## config.mk

```make
export PLATFORM = ihp-sg13g2
export DESIGN_NAME = micro_sequencer
export DESIGN_NICKNAME = d
export VERILOG_FILES = /design/src/rtl/micro_sequencer.sv
export SDC_FILE = /design/constraint.sdc
export NUM_CORES = 1
export LEC_CHECK = 0
export BUFFER_PORTS_ARGS = -buffer_cell sg13g2_buf_4
export CORE_ASPECT_RATIO = 0.8
export CORE_UTILIZATION = 30
export DETAILED_ROUTE_END_ITERATION = 7
export PLACE_DENSITY_LB_ADDON = 0.05
export SYNTH_ARGS = -nofsm -noshare
export SYNTH_HDL_FRONTEND = slang
export SYNTH_SLANG_ARGS = --single-unit
```

## constraint.sdc

```tcl
create_clock -name clk -period 1.42 [get_ports clk]
set_input_delay 0.071 -clock clk [delete_from_list [all_inputs] [get_ports clk]]
set_output_delay 0.071 -clock clk [all_outputs]
set_load 0.05 [all_outputs]
```

## src/rtl/micro_sequencer.sv

```systemverilog
// Fetch/decode/execute controller for the 4-bit microcode processor.
// Fetches over a req/ack handshake, times the ROM execute window, tracks pc and retired count.
module micro_sequencer #(
  parameter int          PC_W    = 4,
  parameter int          ALU_CYC = 2,
  parameter logic [7:0]  HALT_OP = 8'hFF
) (
  input  logic            clk,
  input  logic            rst,
  input  logic            start,
  input  logic            stop,
  output logic            pm_req,
  output logic [PC_W-1:0] pm_addr,
  input  logic            pm_ack,
  input  logic [7:0]      pm_data,
  output logic [7:0]      ir,
  output logic [1:0]      rom_en,
  output logic            ld_strobe,
  output logic            busy,
  output logic            halt,
  output logic [7:0]      icount
);

  typedef enum logic [2:0] {
    S_IDLE   = 3'd0,
    S_FETCH  = 3'd1,
    S_DECODE = 3'd2,
    S_EXEC   = 3'd3,
    S_HALT   = 3'd4
  } state_t;

  localparam logic [2:0] ALU_LEN = 3'(ALU_CYC);
  localparam logic [2:0] IMM_LEN = 3'd1;

  state_t            state_r;
  state_t            state_s;
  logic [PC_W-1:0]   pc_r;
  logic [7:0]        ir_r;
  logic [7:0]        icount_r;
  logic [2:0]        cnt_r;
  logic              exec_last_s;
  logic              retire_s;

  // Down-counter reaching 1 marks the final EXEC cycle (load commit).
  always_comb begin
    exec_last_s = 1'b0;
    retire_s    = 1'b0;
    if ((state_r == S_EXEC) && (cnt_r == 3'd1)) begin
      exec_last_s = 1'b1;
    end else begin
      exec_last_s = 1'b0;
    end
    if (exec_last_s) begin
      retire_s = 1'b1;
    end else if ((state_r == S_DECODE) && (ir_r != HALT_OP) && (ir_r == 8'h00)) begin
      retire_s = 1'b1;
    end else begin
      retire_s = 1'b0;
    end
  end

  // Next-state logic; stop is honoured only at instruction boundaries.
  always_comb begin
    state_s = state_r;
    case (state_r)
      S_IDLE: begin
        if (start) state_s = S_FETCH;
        else       state_s = S_IDLE;
      end
      S_FETCH: begin
        if (pm_ack) state_s = S_DECODE;
        else        state_s = S_FETCH;
      end
      S_DECODE: begin
        if (ir_r == HALT_OP)    state_s = S_HALT;
        else if (ir_r == 8'h00) state_s = stop ? S_IDLE : S_FETCH;
        else                    state_s = S_EXEC;
      end
      S_EXEC: begin
        if (exec_last_s) state_s = stop ? S_IDLE : S_FETCH;
        else             state_s = S_EXEC;
      end
      S_HALT:  state_s = S_HALT;
      default: state_s = S_IDLE;
    endcase
  end

  // State, program counter, instruction register, EXEC counter and retire count.
  always_ff @(posedge clk) begin
    if (rst) begin
      state_r  <= S_IDLE;
      pc_r     <= '0;
      ir_r     <= 8'h00;
      icount_r <= 8'h00;
      cnt_r    <= 3'd0;
    end else begin
      state_r <= state_s;
      if ((state_r == S_FETCH) && pm_ack) begin
        ir_r <= pm_data;
        pc_r <= pc_r + PC_W'(1);
      end
      if ((state_r == S_DECODE) && (state_s == S_EXEC)) begin
        cnt_r <= ir_r[7] ? IMM_LEN : ALU_LEN;
      end else if (state_r == S_EXEC) begin
        cnt_r <= cnt_r - 3'd1;
      end
      if (retire_s) begin
        icount_r <= icount_r + 8'd1;
      end
    end
  end

  // Outputs decoded purely from registered state so the ROM bus is released outside EXEC.
  always_comb begin
    pm_req    = 1'b0;
    rom_en    = 2'b00;
    ld_strobe = 1'b0;
    busy      = 1'b0;
    halt      = 1'b0;
    case (state_r)
      S_IDLE: begin
        busy = 1'b0;
      end
      S_FETCH: begin
        pm_req = 1'b1;
        busy   = 1'b1;
      end
      S_DECODE: begin
        busy = 1'b1;
      end
      S_EXEC: begin
        busy      = 1'b1;
        rom_en    = ir_r[7] ? 2'b10 : 2'b01;
        ld_strobe = exec_last_s;
      end
      S_HALT: begin
        halt = 1'b1;
      end
      default: begin
        busy = 1'b0;
      end
    endcase
  end

  assign pm_addr = pc_r;
  assign ir      = ir_r;
  assign icount  = icount_r;

endmodule

```

# After elaboration in Yosys (flattened, before gate mapping)
# Cells that the tools add are included.
# op_classes
addsub	3
eq_ne	8
muxes	19
n_reduce_logical	9
# op_table
op	n
case mux 3 bit (5 select lines)	1
two-way mux 2 bit	6
== test 3 x 2 -> 1 bit (second input constant)	3
two-way mux 1 bit	9
two-way mux 3 bit	3
adder 8 x 1 -> 8 bit (second input constant)	1
== test 8 bit (second input constant)	1
logical NOT 8 bit	1
inequality test 8 bit (second input constant)	1
== test 3 x 1 -> 1 bit (second input constant)	2
logical AND 1 bit	5
adder 4 x 1 -> 4 bit (second input constant)	1
== test 3 bit (second input constant)	1
logical NOT 3 bit	1
OR reduction 3 bit	1
subtractor 3 x 1 -> 3 bit (second input constant)	1
nonzero test 2 bit	1
# word_totals
ff_bits	26
inputBits	13
out_inout_bits	26
elab_cells	44

# Logic depth before layout (Yosys ltp)
# Gate-level depths: netlist (run 1).
# depth
ltp_word	8
mapped_depth	7
mapped_depth_nobuf	5

# Worst setup path before layout (run 1)
# Ideal clock, no wire load.
# synth_path
kind	reg-to-reg
from	reg icount_r[0], in the netlist icount[0]
to	reg icount_r[7], in the netlist icount[7]
setup_time_ns	0.122
arrival_time_ns	1.144
required_ns	1.298
path_slack_ns	0.154
path_stages_with_launch	7
n_path_buf	1
synth_period_minus_slack_ns	1.266
cell_sequence	dfrbpq_1 > and4_1 > buf_2 > and4_1 > nand2_1 > o21ai_1 > mux2_1
# synth_via
elab_chain_cells	1
# synth_rtl
element	line_no	rtl
from (decl)	39	logic [7:0] icount_r;
from (signal assigned)	108	icount_r <= icount_r + 8'd1;
adder 8 x 1 -> 8 bit	108	
# No other way between the ends.
# A chain may end at the register's enable or synchronous reset.

# Worst setup path after layout (run 1)
# Ends and elaborated chain as after synthesis.

==> results of run 1 <==
[power breakdown]
group / internal [mW] / switching (mW)
logic: 0.0846 / 0.129
clock network: 0.135 / 0.171
registers: 1.03 / 0.0235
total: 1.25 / 0.324
[flip-flops by register name, summed over array words and instances (netlist names)]
register	cells
icount	8
ir	8
pm_addr	4
cnt_r	3
state_r	3
[per-layer routing]
| metal | wire length [µm] | share of wire [%] | track usage, % | vias to the layer above |
|---|---|---|---|---|
| Metal1 | - | - | - | 738 |
| Metal2 | 2640 | 51 | 10.3 | 569 |
| Metal3 | 2510 | 49 | 7.98 | 8 |
| Metal4 | 16 | 0.31 | 0 | 0 |
| Metal5 | 0 | 0 | 0 | - |
[layout make-up]
| class | instances | area, µm² | share of cell area [%] |
|---|---|---|---|
| clock buffer | 5 | 72.6 | 2.05 |
| clock inverter | 2 | 10.9 | 0.308 |
| inverter | 7 | 38.1 | 1.08 |
| multi-input combinational | 134 | 1290 | 36.6 |
| sequential | 26 | 1270 | 36.1 |
| tie | 26 | 189 | 5.34 |
| timing repair buffer | 52 | 655 | 18.5 |
[worst max-delay path, stage by stage, from the launching register on]
cell and delay, ns:
dfrbpq_1 0.27, and4_1 0.26, and4_1 0.21, nand2_1 0.06, o21ai_1 0.14, mux2_1 0.19
[kinds of logic after synthesis]
| logic type | Yosys count | synth area share, % |
|---|---|---|
| simple gates | 97 | 32.3 |
| flops | 26 | 47.4 |
| compound gates | 25 | 8.57 |
| buf+inv | 14 | 4.25 |
| xor+xnor | 6 | 3.24 |
| mux | 6 | 4.05 |
| other cells | 1 | 0.270 |
[worst paths after layout]
kind	slack (ns)	end	startpoint	cells after the start
setup / recovery	0.18	icount[7]	icount[0]	5
hold / removal	0.04	ir[0]	pm_data[0]	3
setup reg to reg	0.18	icount[7]	icount[0]	5
hold reg to reg	0.34	ir[1]	ir[1]	2
[repair_timing]
item                                    4_1_cts  5_1_grt
resized for setup                             0        0
setup buffers                                 0        1
endpoints found under the setup margin        0        1
[cell usage in the layout (no fill, tap or decap)]
| cell | count |
|---|---|
| a21oi_1 | 16 |
| a22oi_1 | 2 |
| and2_1 | 4 |
| and3_1 | 3 |
| and4_1 | 2 |
| buf_1 | 13 |
| buf_2 | 1 |
| buf_4 | 43 |
| dfrbpq_1 | 26 |
| inv_1 | 9 |
| mux2_1 | 6 |
| nand2_1 | 27 |
| nand2_2 | 1 |
| nand2b_1 | 7 |
| nand3_1 | 5 |
| nand3b_1 | 1 |
| nand4_1 | 5 |
| nor2_1 | 20 |
| nor2b_1 | 8 |
| nor3_1 | 8 |
| nor3_2 | 1 |
| nor4_1 | 2 |
| nor4_2 | 1 |
| o21ai_1 | 7 |
| or3_2 | 1 |
| or4_2 | 1 |
| tiehi | 26 |
| xnor2_1 | 3 |
| xor2_1 | 3 |
==> results_dict.tcl, run 1 <==
set metrics [dict create \
    drv_cap 0 \
    postCtsHoldBufs 0 \
    cts_tree "done" \
    hold_viol_final 0 \
    setup_ws_ns 0.180 \
    drt_iter0_drc 38 \
    dp_slack_ns 0.174 \
    std_cell_rows 22 \
    clock_path_buffers 2 \
    worst-path-max-fanout 8 \
    wl_um 5170 \
    htree_levels 2 \
    worstMarginPinSlew_ns 0.334 \
    ys_types 30 \
    ys_seq_area_share_pct 47.4 \
    max_freq_mhz 806 \
    grt_antenna_before_repair 0 \
    place_area_mm2 0.00344 \
    root_buffer "buf_4" \
    insertedDiodeCount 0 \
    cp.arrival_ns 1.33 \
    hp-class "in -> reg" \
    yosys_register_bits 26 \
    cts.sinks 26 \
    worstPathRequired_ns 1.51 \
    vdd_drop_max_uv 3920 \
    hpwlAfterDp_um 4190 \
    dp.cells 244 \
    fin_setup_tns_ns 0 \
    dieHeight_um 120 \
    grt_max_degree 9 \
    drc_errors 0 \
    syn2layout_area_growth_pct 31.4 \
    final.period_utilization_pct 87.3 \
    finalClockSkew_ns 0.00654 \
    grt_pass1_vias 1421 \
    worstSetupPathType "reg -> reg" \
    fillCellCount 584 \
    leakagePower_nw 337 \
    synth_common_cells "27 x nand2_1, 26 x dfrbpq_1, 20 x nor2_1" \
    die_area_mm2 0.0169 \
    utilization_pct 40.4 \
    fp.coreArea_mm2 0.00874 \
    fin_nets 265 \
    yosys_most_used_dff "dfrbpq_1" \
    synth_warnings 1 \
    firstDrtPassIters 4 \
    tap_cells 0 \
    start_kind "flop" \
    cts_made_buffers 5 \
    synth.avg_cell_area_um2 15.4 \
    stdcell_count 252 \
    drt-wirelength-per-cell_um 20.5 \
    status "finished clean" \
    drt.antenna.violating_nets 0 \
    grt-ovfl-total 0 \
    die_x_um 141 \
    synth_area_leaders "dfrbpq_1 47%, nand2_1 7.3%, a21oi_1 5.4%" \
    grtUsageTotal_pct 4.50 \
    crit_path_end_kind "flop" \
    synthCells 175 \
    synth_top_area_share_pct 47.4 \
    fin_crit_ns 1.24 \
    drive_gt1_share_pct 19.4 \
    netlist_area_mm2 0.00269 \
    total_power_mw 1.57 \
    yosysMostFrequentCell "nand2_1" \
    fin_hold_ws_ns 0.0393 \
    vias_per_cell 5.22 \
    max_slew_margin_pct 86.7 \
    slew_violations 0 \
    setup_violations 0 \
    synth_top_cell_by_area "dfrbpq_1" \
    gp_congestion 0.524 \
    rsz0062_at_grt "false" \
    grt_pass1_wl_um 8600 \
    pwr_density_cell_mw_per_mm2 445 \
    insertion_delay_ns 0.20 \
    initial_core_util_pct 30.8 \
    io_buffers 38 \
    drv_fanout 0 \
    fin_area_mm2 0.00353 \
    clkTransAtPathRegs_ns 0.05 \
    vias 1315 \
    pin_count 39 \
]
(Power assumes the default switching activity.)
==> inputs of run 2 (changes only) <==
Settings changed: CORE_ASPECT_RATIO 0.8 to 0.75.
==> results_dict.tcl, run 2 (synthesis gave the netlist of run 1 again) <==
set metrics [dict create \
    cts_setup_buffers 0 \
    htree_levels 2 \
    fin_nets 261 \
    dieHeight_um 117 \
    crit_start "state_r[2]" \
    worstMarginPinSlew_ns 0.326 \
    start_kind "flop" \
    wl_um 5510 \
    ctsResizeCount 0 \
    power_frac_clock_pct 18.9 \
    hpwlAfterDp_um 4510 \
    std_cell_rows 21 \
    pwr_density_cell_mw_per_mm2 446 \
    root_buffer "buf_4" \
    insertedDiodeCount 0 \
    fp.coreArea_mm2 0.00865 \
    drc_errors 0 \
    vdd_drop_max_uv 3450 \
    max_freq_mhz 789 \
    fin_crit_ns 1.27 \
    grt_antenna_before_repair 0 \
    firstDrtPassIters 4 \
    grt_max_degree 9 \
    crit-reg2reg-launch "state_r[2]" \
    final_cell_mix "43 x buf_4, 27 x nand2_1, 26 x dfrbpq_1, 26 x tiehi, 20 x nor2_1" \
    cts_made_buffers 5 \
    io_buffers 38 \
    grt_pass1_wl_um 8570 \
    switching_power_mw 0.316 \
    seq_power_share_pct 67.3 \
    die_area_mm2 0.0169 \
    status "finished clean" \
    multi_input_area_mm2 0.00129 \
    total_power_mw 1.56 \
    clkTransAtPathRegs_ns 0.05 \
    ff_latch_area_mm2 0.00127 \
    worstSetupPathType "reg -> reg" \
    drv_fanout 0 \
    worstPathRequired_ns 1.50 \
    vias_per_cell 5.33 \
    metal3_length_um 2450 \
    fin_setup_tns_ns 0 \
    drt_iter0_drc 68 \
    switching_share_pct 20.2 \
    slew_violations 0 \
    hp-class "in -> reg" \
    grt_pass1_vias 1334 \
    vias 1323 \
    finalClockSkew_ns 0.00480 \
    postCtsHoldBufs 0 \
    grtUsageTotal_pct 4.50 \
    tap_cells 0 \
    wl_metal4_um 73 \
    pin_count 39 \
    grt-ovfl-total 0 \
    leakagePower_nw 334 \
    hold_viol_final 0 \
    final.period_utilization_pct 89.3 \
    drt.antenna.violating_nets 0 \
    worstHoldStart "pm_data[4]" \
    pwr-share-comb_pct 13.8 \
    cts.sinks 26 \
    drive_gt1_share_pct 19.8 \
    drt-metal2-wl_um 2980 \
    insertion_delay_ns 0.20 \
    setup_violations 0 \
    die_x_um 144 \
    rsz0062_at_grt "false" \
    fillCellCount 567 \
    syn2layout_area_growth_pct 30.3 \
    cts_tree "done" \
    drv_cap 0 \
    mostFrequentLayoutCell "buf_4" \
    drt-wirelength-per-cell_um 22.2 \
    crit_path_end_kind "flop" \
    max_slew_margin_pct 87.0 \
    p_int_mw 1.25 \
    cp.arrival_ns 1.35 \
    gp_congestion 0.504 \
    worst-path-max-fanout 8 \
    clock_path_buffers 2 \
    initial_core_util_pct 31.1 \
]
run 2: cell count changes in the layout (fill, tap and decap cells not counted):
cell   change
buf_1      -4
run 2: cell type report:
class / count / share of cell area [%]
Clock buffer: 5 / 2.07
Inverter: 7 / 1.09
Clock inverter: 2 / 0.311
Sequential cell: 26 / 36.4
Multi-Input combinational cell: 134 / 36.9
Timing Repair Buffer: 48 / 17.9
Tie cell: 26 / 5.39
run 2: routing by layer:
layer / global-route usage [%] / share of wire, % / up-vias
Metal1: - / - / 731
Metal2: 11.1 / 54 / 562
Metal3: 7.38 / 45 / 26
Metal4: 0 / 1.3 / 4
Metal5: 0 / 0.073 / -
run 2: metrics by stage:
step / utilization [%] / hold WS, ns / instances / setup slack, ns / area [µm²]
after floorplan: - / 0.177 / 200 / 0.154 / 2870
after global placement: 39.5 / 0.243 / 241 / 0.180 / 3420
after detailed placement: 39.5 / 0.247 / 241 / 0.161 / 3420
after CTS: 40.5 / 0.0297 / 248 / 0.139 / 3500
after global routing: 40.5 / 0.0262 / 248 / 0.0587 / 3500
final: 40.5 / 0.0410 / 248 / 0.152 / 3500
run 2: power by group through the flow:
stage / clock network [mW] / logic (mW) / registers (mW)
global route: 0.347 / 0.234 / 1.05
global placement: 0 / 0.214 / 1.07
finish: 0.296 / 0.215 / 1.05
detailed placement: 0 / 0.216 / 1.07
CTS: 0.314 / 0.218 / 1.05
floorplan: 0 / 0.101 / 1.10
run 2: worst max-delay path: stages (launching register included):
cell	delay [ns]
dfrbpq_1	0.22
nand3b_1	0.16
nor4_2	0.24
buf_2	0.19
buf_1	0.12
or3_2	0.11
and3_1	0.11
run 2: final timing paths:
check                                 end  cells past startpoint  slack [ns]
worst max-delay path            icount[0]                      6        0.15
worst min-delay path                ir[4]                      3        0.04
worst max register to register  icount[0]                      6        0.15
worst min register to register      ir[4]                      2        0.34
==> inputs of run 3 (changes only) <==
Settings changed: CELL_PAD_IN_SITES_DETAIL_PLACEMENT from default to 0, CELL_PAD_IN_SITES_GLOBAL_PLACEMENT from default to 1.
==> results_dict.tcl, run 3 (synthesis gave the netlist of run 1 again) <==
set metrics [dict create \
    final_cell_mix "43 x buf_4, 27 x nand2_1, 26 x dfrbpq_1, 26 x tiehi, 20 x nor2_1" \
    cp.arrival_ns 1.31 \
    hpwlAfterDp_um 4260 \
    worstMarginPinSlew_ns 0.342 \
    multi_input_area_mm2 0.00129 \
    gp_congestion 0.522 \
    worstPathCellList "nand3b_1, nor4_2, buf_2, buf_1, or4_2, nand3_1" \
    drt.antenna.violating_nets 0 \
    fin_hold_ws_ns 0.0392 \
    insertedDiodeCount 0 \
    slowest_delay_ns 0.25 \
    worst-path-max-fanout 8 \
    pin_count 39 \
    worstSetupPathType "reg -> reg" \
    crit_path_end_kind "flop" \
    drc_errors 0 \
    wl_um 5290 \
    die_area_mm2 0.0169 \
    cts_made_buffers 5 \
    dieHeight_um 117 \
    cts.sinks 26 \
    worstPathRequired_ns 1.50 \
    fillCellCount 575 \
    cp_num_buf_inv 2 \
    grtUsageTotal_pct 4.45 \
    grt_pass1_wl_um 8600 \
    std_cell_rows 21 \
    max_freq_mhz 808 \
    postCtsHoldBufs 0 \
    grt-ovfl-total 0 \
    fin_area_mm2 0.00350 \
    final.period_utilization_pct 87.1 \
    drv_cap 0 \
    ctsResizeCount 0 \
    total_power_mw 1.57 \
    cts_setup_buffers 0 \
    fin_crit_ns 1.24 \
    dp.cells 241 \
    drive_gt1_share_pct 19.8 \
    htree_levels 2 \
    drt_iter0_drc 64 \
    syn2layout_area_growth_pct 30.3 \
    fp.coreArea_mm2 0.00865 \
    grt_antenna_before_repair 0 \
    path_delay_family "simple AND/OR/NAND/NOR gates" \
    pwr_density_cell_mw_per_mm2 447 \
    insertion_delay_ns 0.20 \
    rsz0062_at_grt "false" \
    place_area_mm2 0.00342 \
    status "finished clean" \
    stdcell_count 248 \
    grt_pass1_vias 1399 \
    slew_violations 0 \
    max_slew_margin_pct 86.4 \
    hp-class "in -> reg" \
    mostFrequentLayoutCell "buf_4" \
    leakagePower_nw 333 \
    hold_viol_final 0 \
    start_kind "flop" \
    clkTransAtPathRegs_ns 0.05 \
    fin_setup_tns_ns 0 \
    setup_violations 0 \
    grt_max_degree 9 \
    initial_core_util_pct 31.1 \
    tap_cells 0 \
    die_x_um 144 \
    clock_path_buffers 2 \
    io_buffers 38 \
    drt-wirelength-per-cell_um 21.3 \
    cts_tree "done" \
    vias_per_cell 5.25 \
    finalClockSkew_ns 0.00387 \
    firstDrtPassIters 4 \
    ff_latch_area_mm2 0.00127 \
    slowest_stage "dfrbpq_1" \
    root_buffer "buf_4" \
    vias 1302 \
    drv_fanout 0 \
    fin_nets 261 \
    vdd_drop_max_uv 9150 \
]
run 3: cell counts in the layout (fill, tap and decap cells not counted):
Identical to the previous run, type by type.
run 3: path summary, 6_finish.rpt:
check	from	end	slack, ns	cells after the start
setup / recovery	state_r[1]	icount[1]	0.18	6
hold / removal	pm_data[1]	ir[1]	0.04	3
setup reg to reg	state_r[1]	icount[1]	0.18	6
hold reg to reg	ir[5]	ir[5]	0.34	2
run 3: layout make-up:
| cell class | instances | area share [%] |
|---|---|---|
| inverter | 7 | 1.09 |
| clock buffer | 5 | 2.07 |
| multi-input combinational | 134 | 36.9 |
| clock inverter | 2 | 0.311 |
| sequential | 26 | 36.4 |
| timing repair buffer | 48 | 17.9 |
| tie | 26 | 5.39 |
run 3: layer usage:
| layer | GRT usage, % | share of wire (%) | wire length (µm) |
|---|---|---|---|
| Metal3 | 7.56 | 48 | 2560 |
| Metal5 | 0 | 0 | 0 |
| Metal4 | 0 | 0.32 | 17 |
| Metal2 | 10.6 | 51 | 2720 |
run 3: power breakdown:
| group | switching [mW] | internal [mW] | total, mW |
|---|---|---|---|
| Clock | 0.165 | 0.135 | 0.300 |
| Sequential | 0.0252 | 1.03 | 1.05 |
| Combinational | 0.129 | 0.0834 | 0.212 |
| Total | 0.319 | 1.25 | 1.57 |
run 3: per-stage QoR:
stage               utilization (%)  setup slack (ns)
finish                         40.5             0.183
CTS                            40.5             0.190
detailed placement             39.5             0.209
global route                   40.5            0.0511
global placement               39.5             0.194
floorplan                         -             0.154
run 3: worst reg2reg max path, delay by kind of cell (launching register included):
kind | cells | stage delay (ns)
AND/OR/NAND/NOR | 4 | 0.56
flip-flops | 1 | 0.25
buffers and inverters | 2 | 0.29
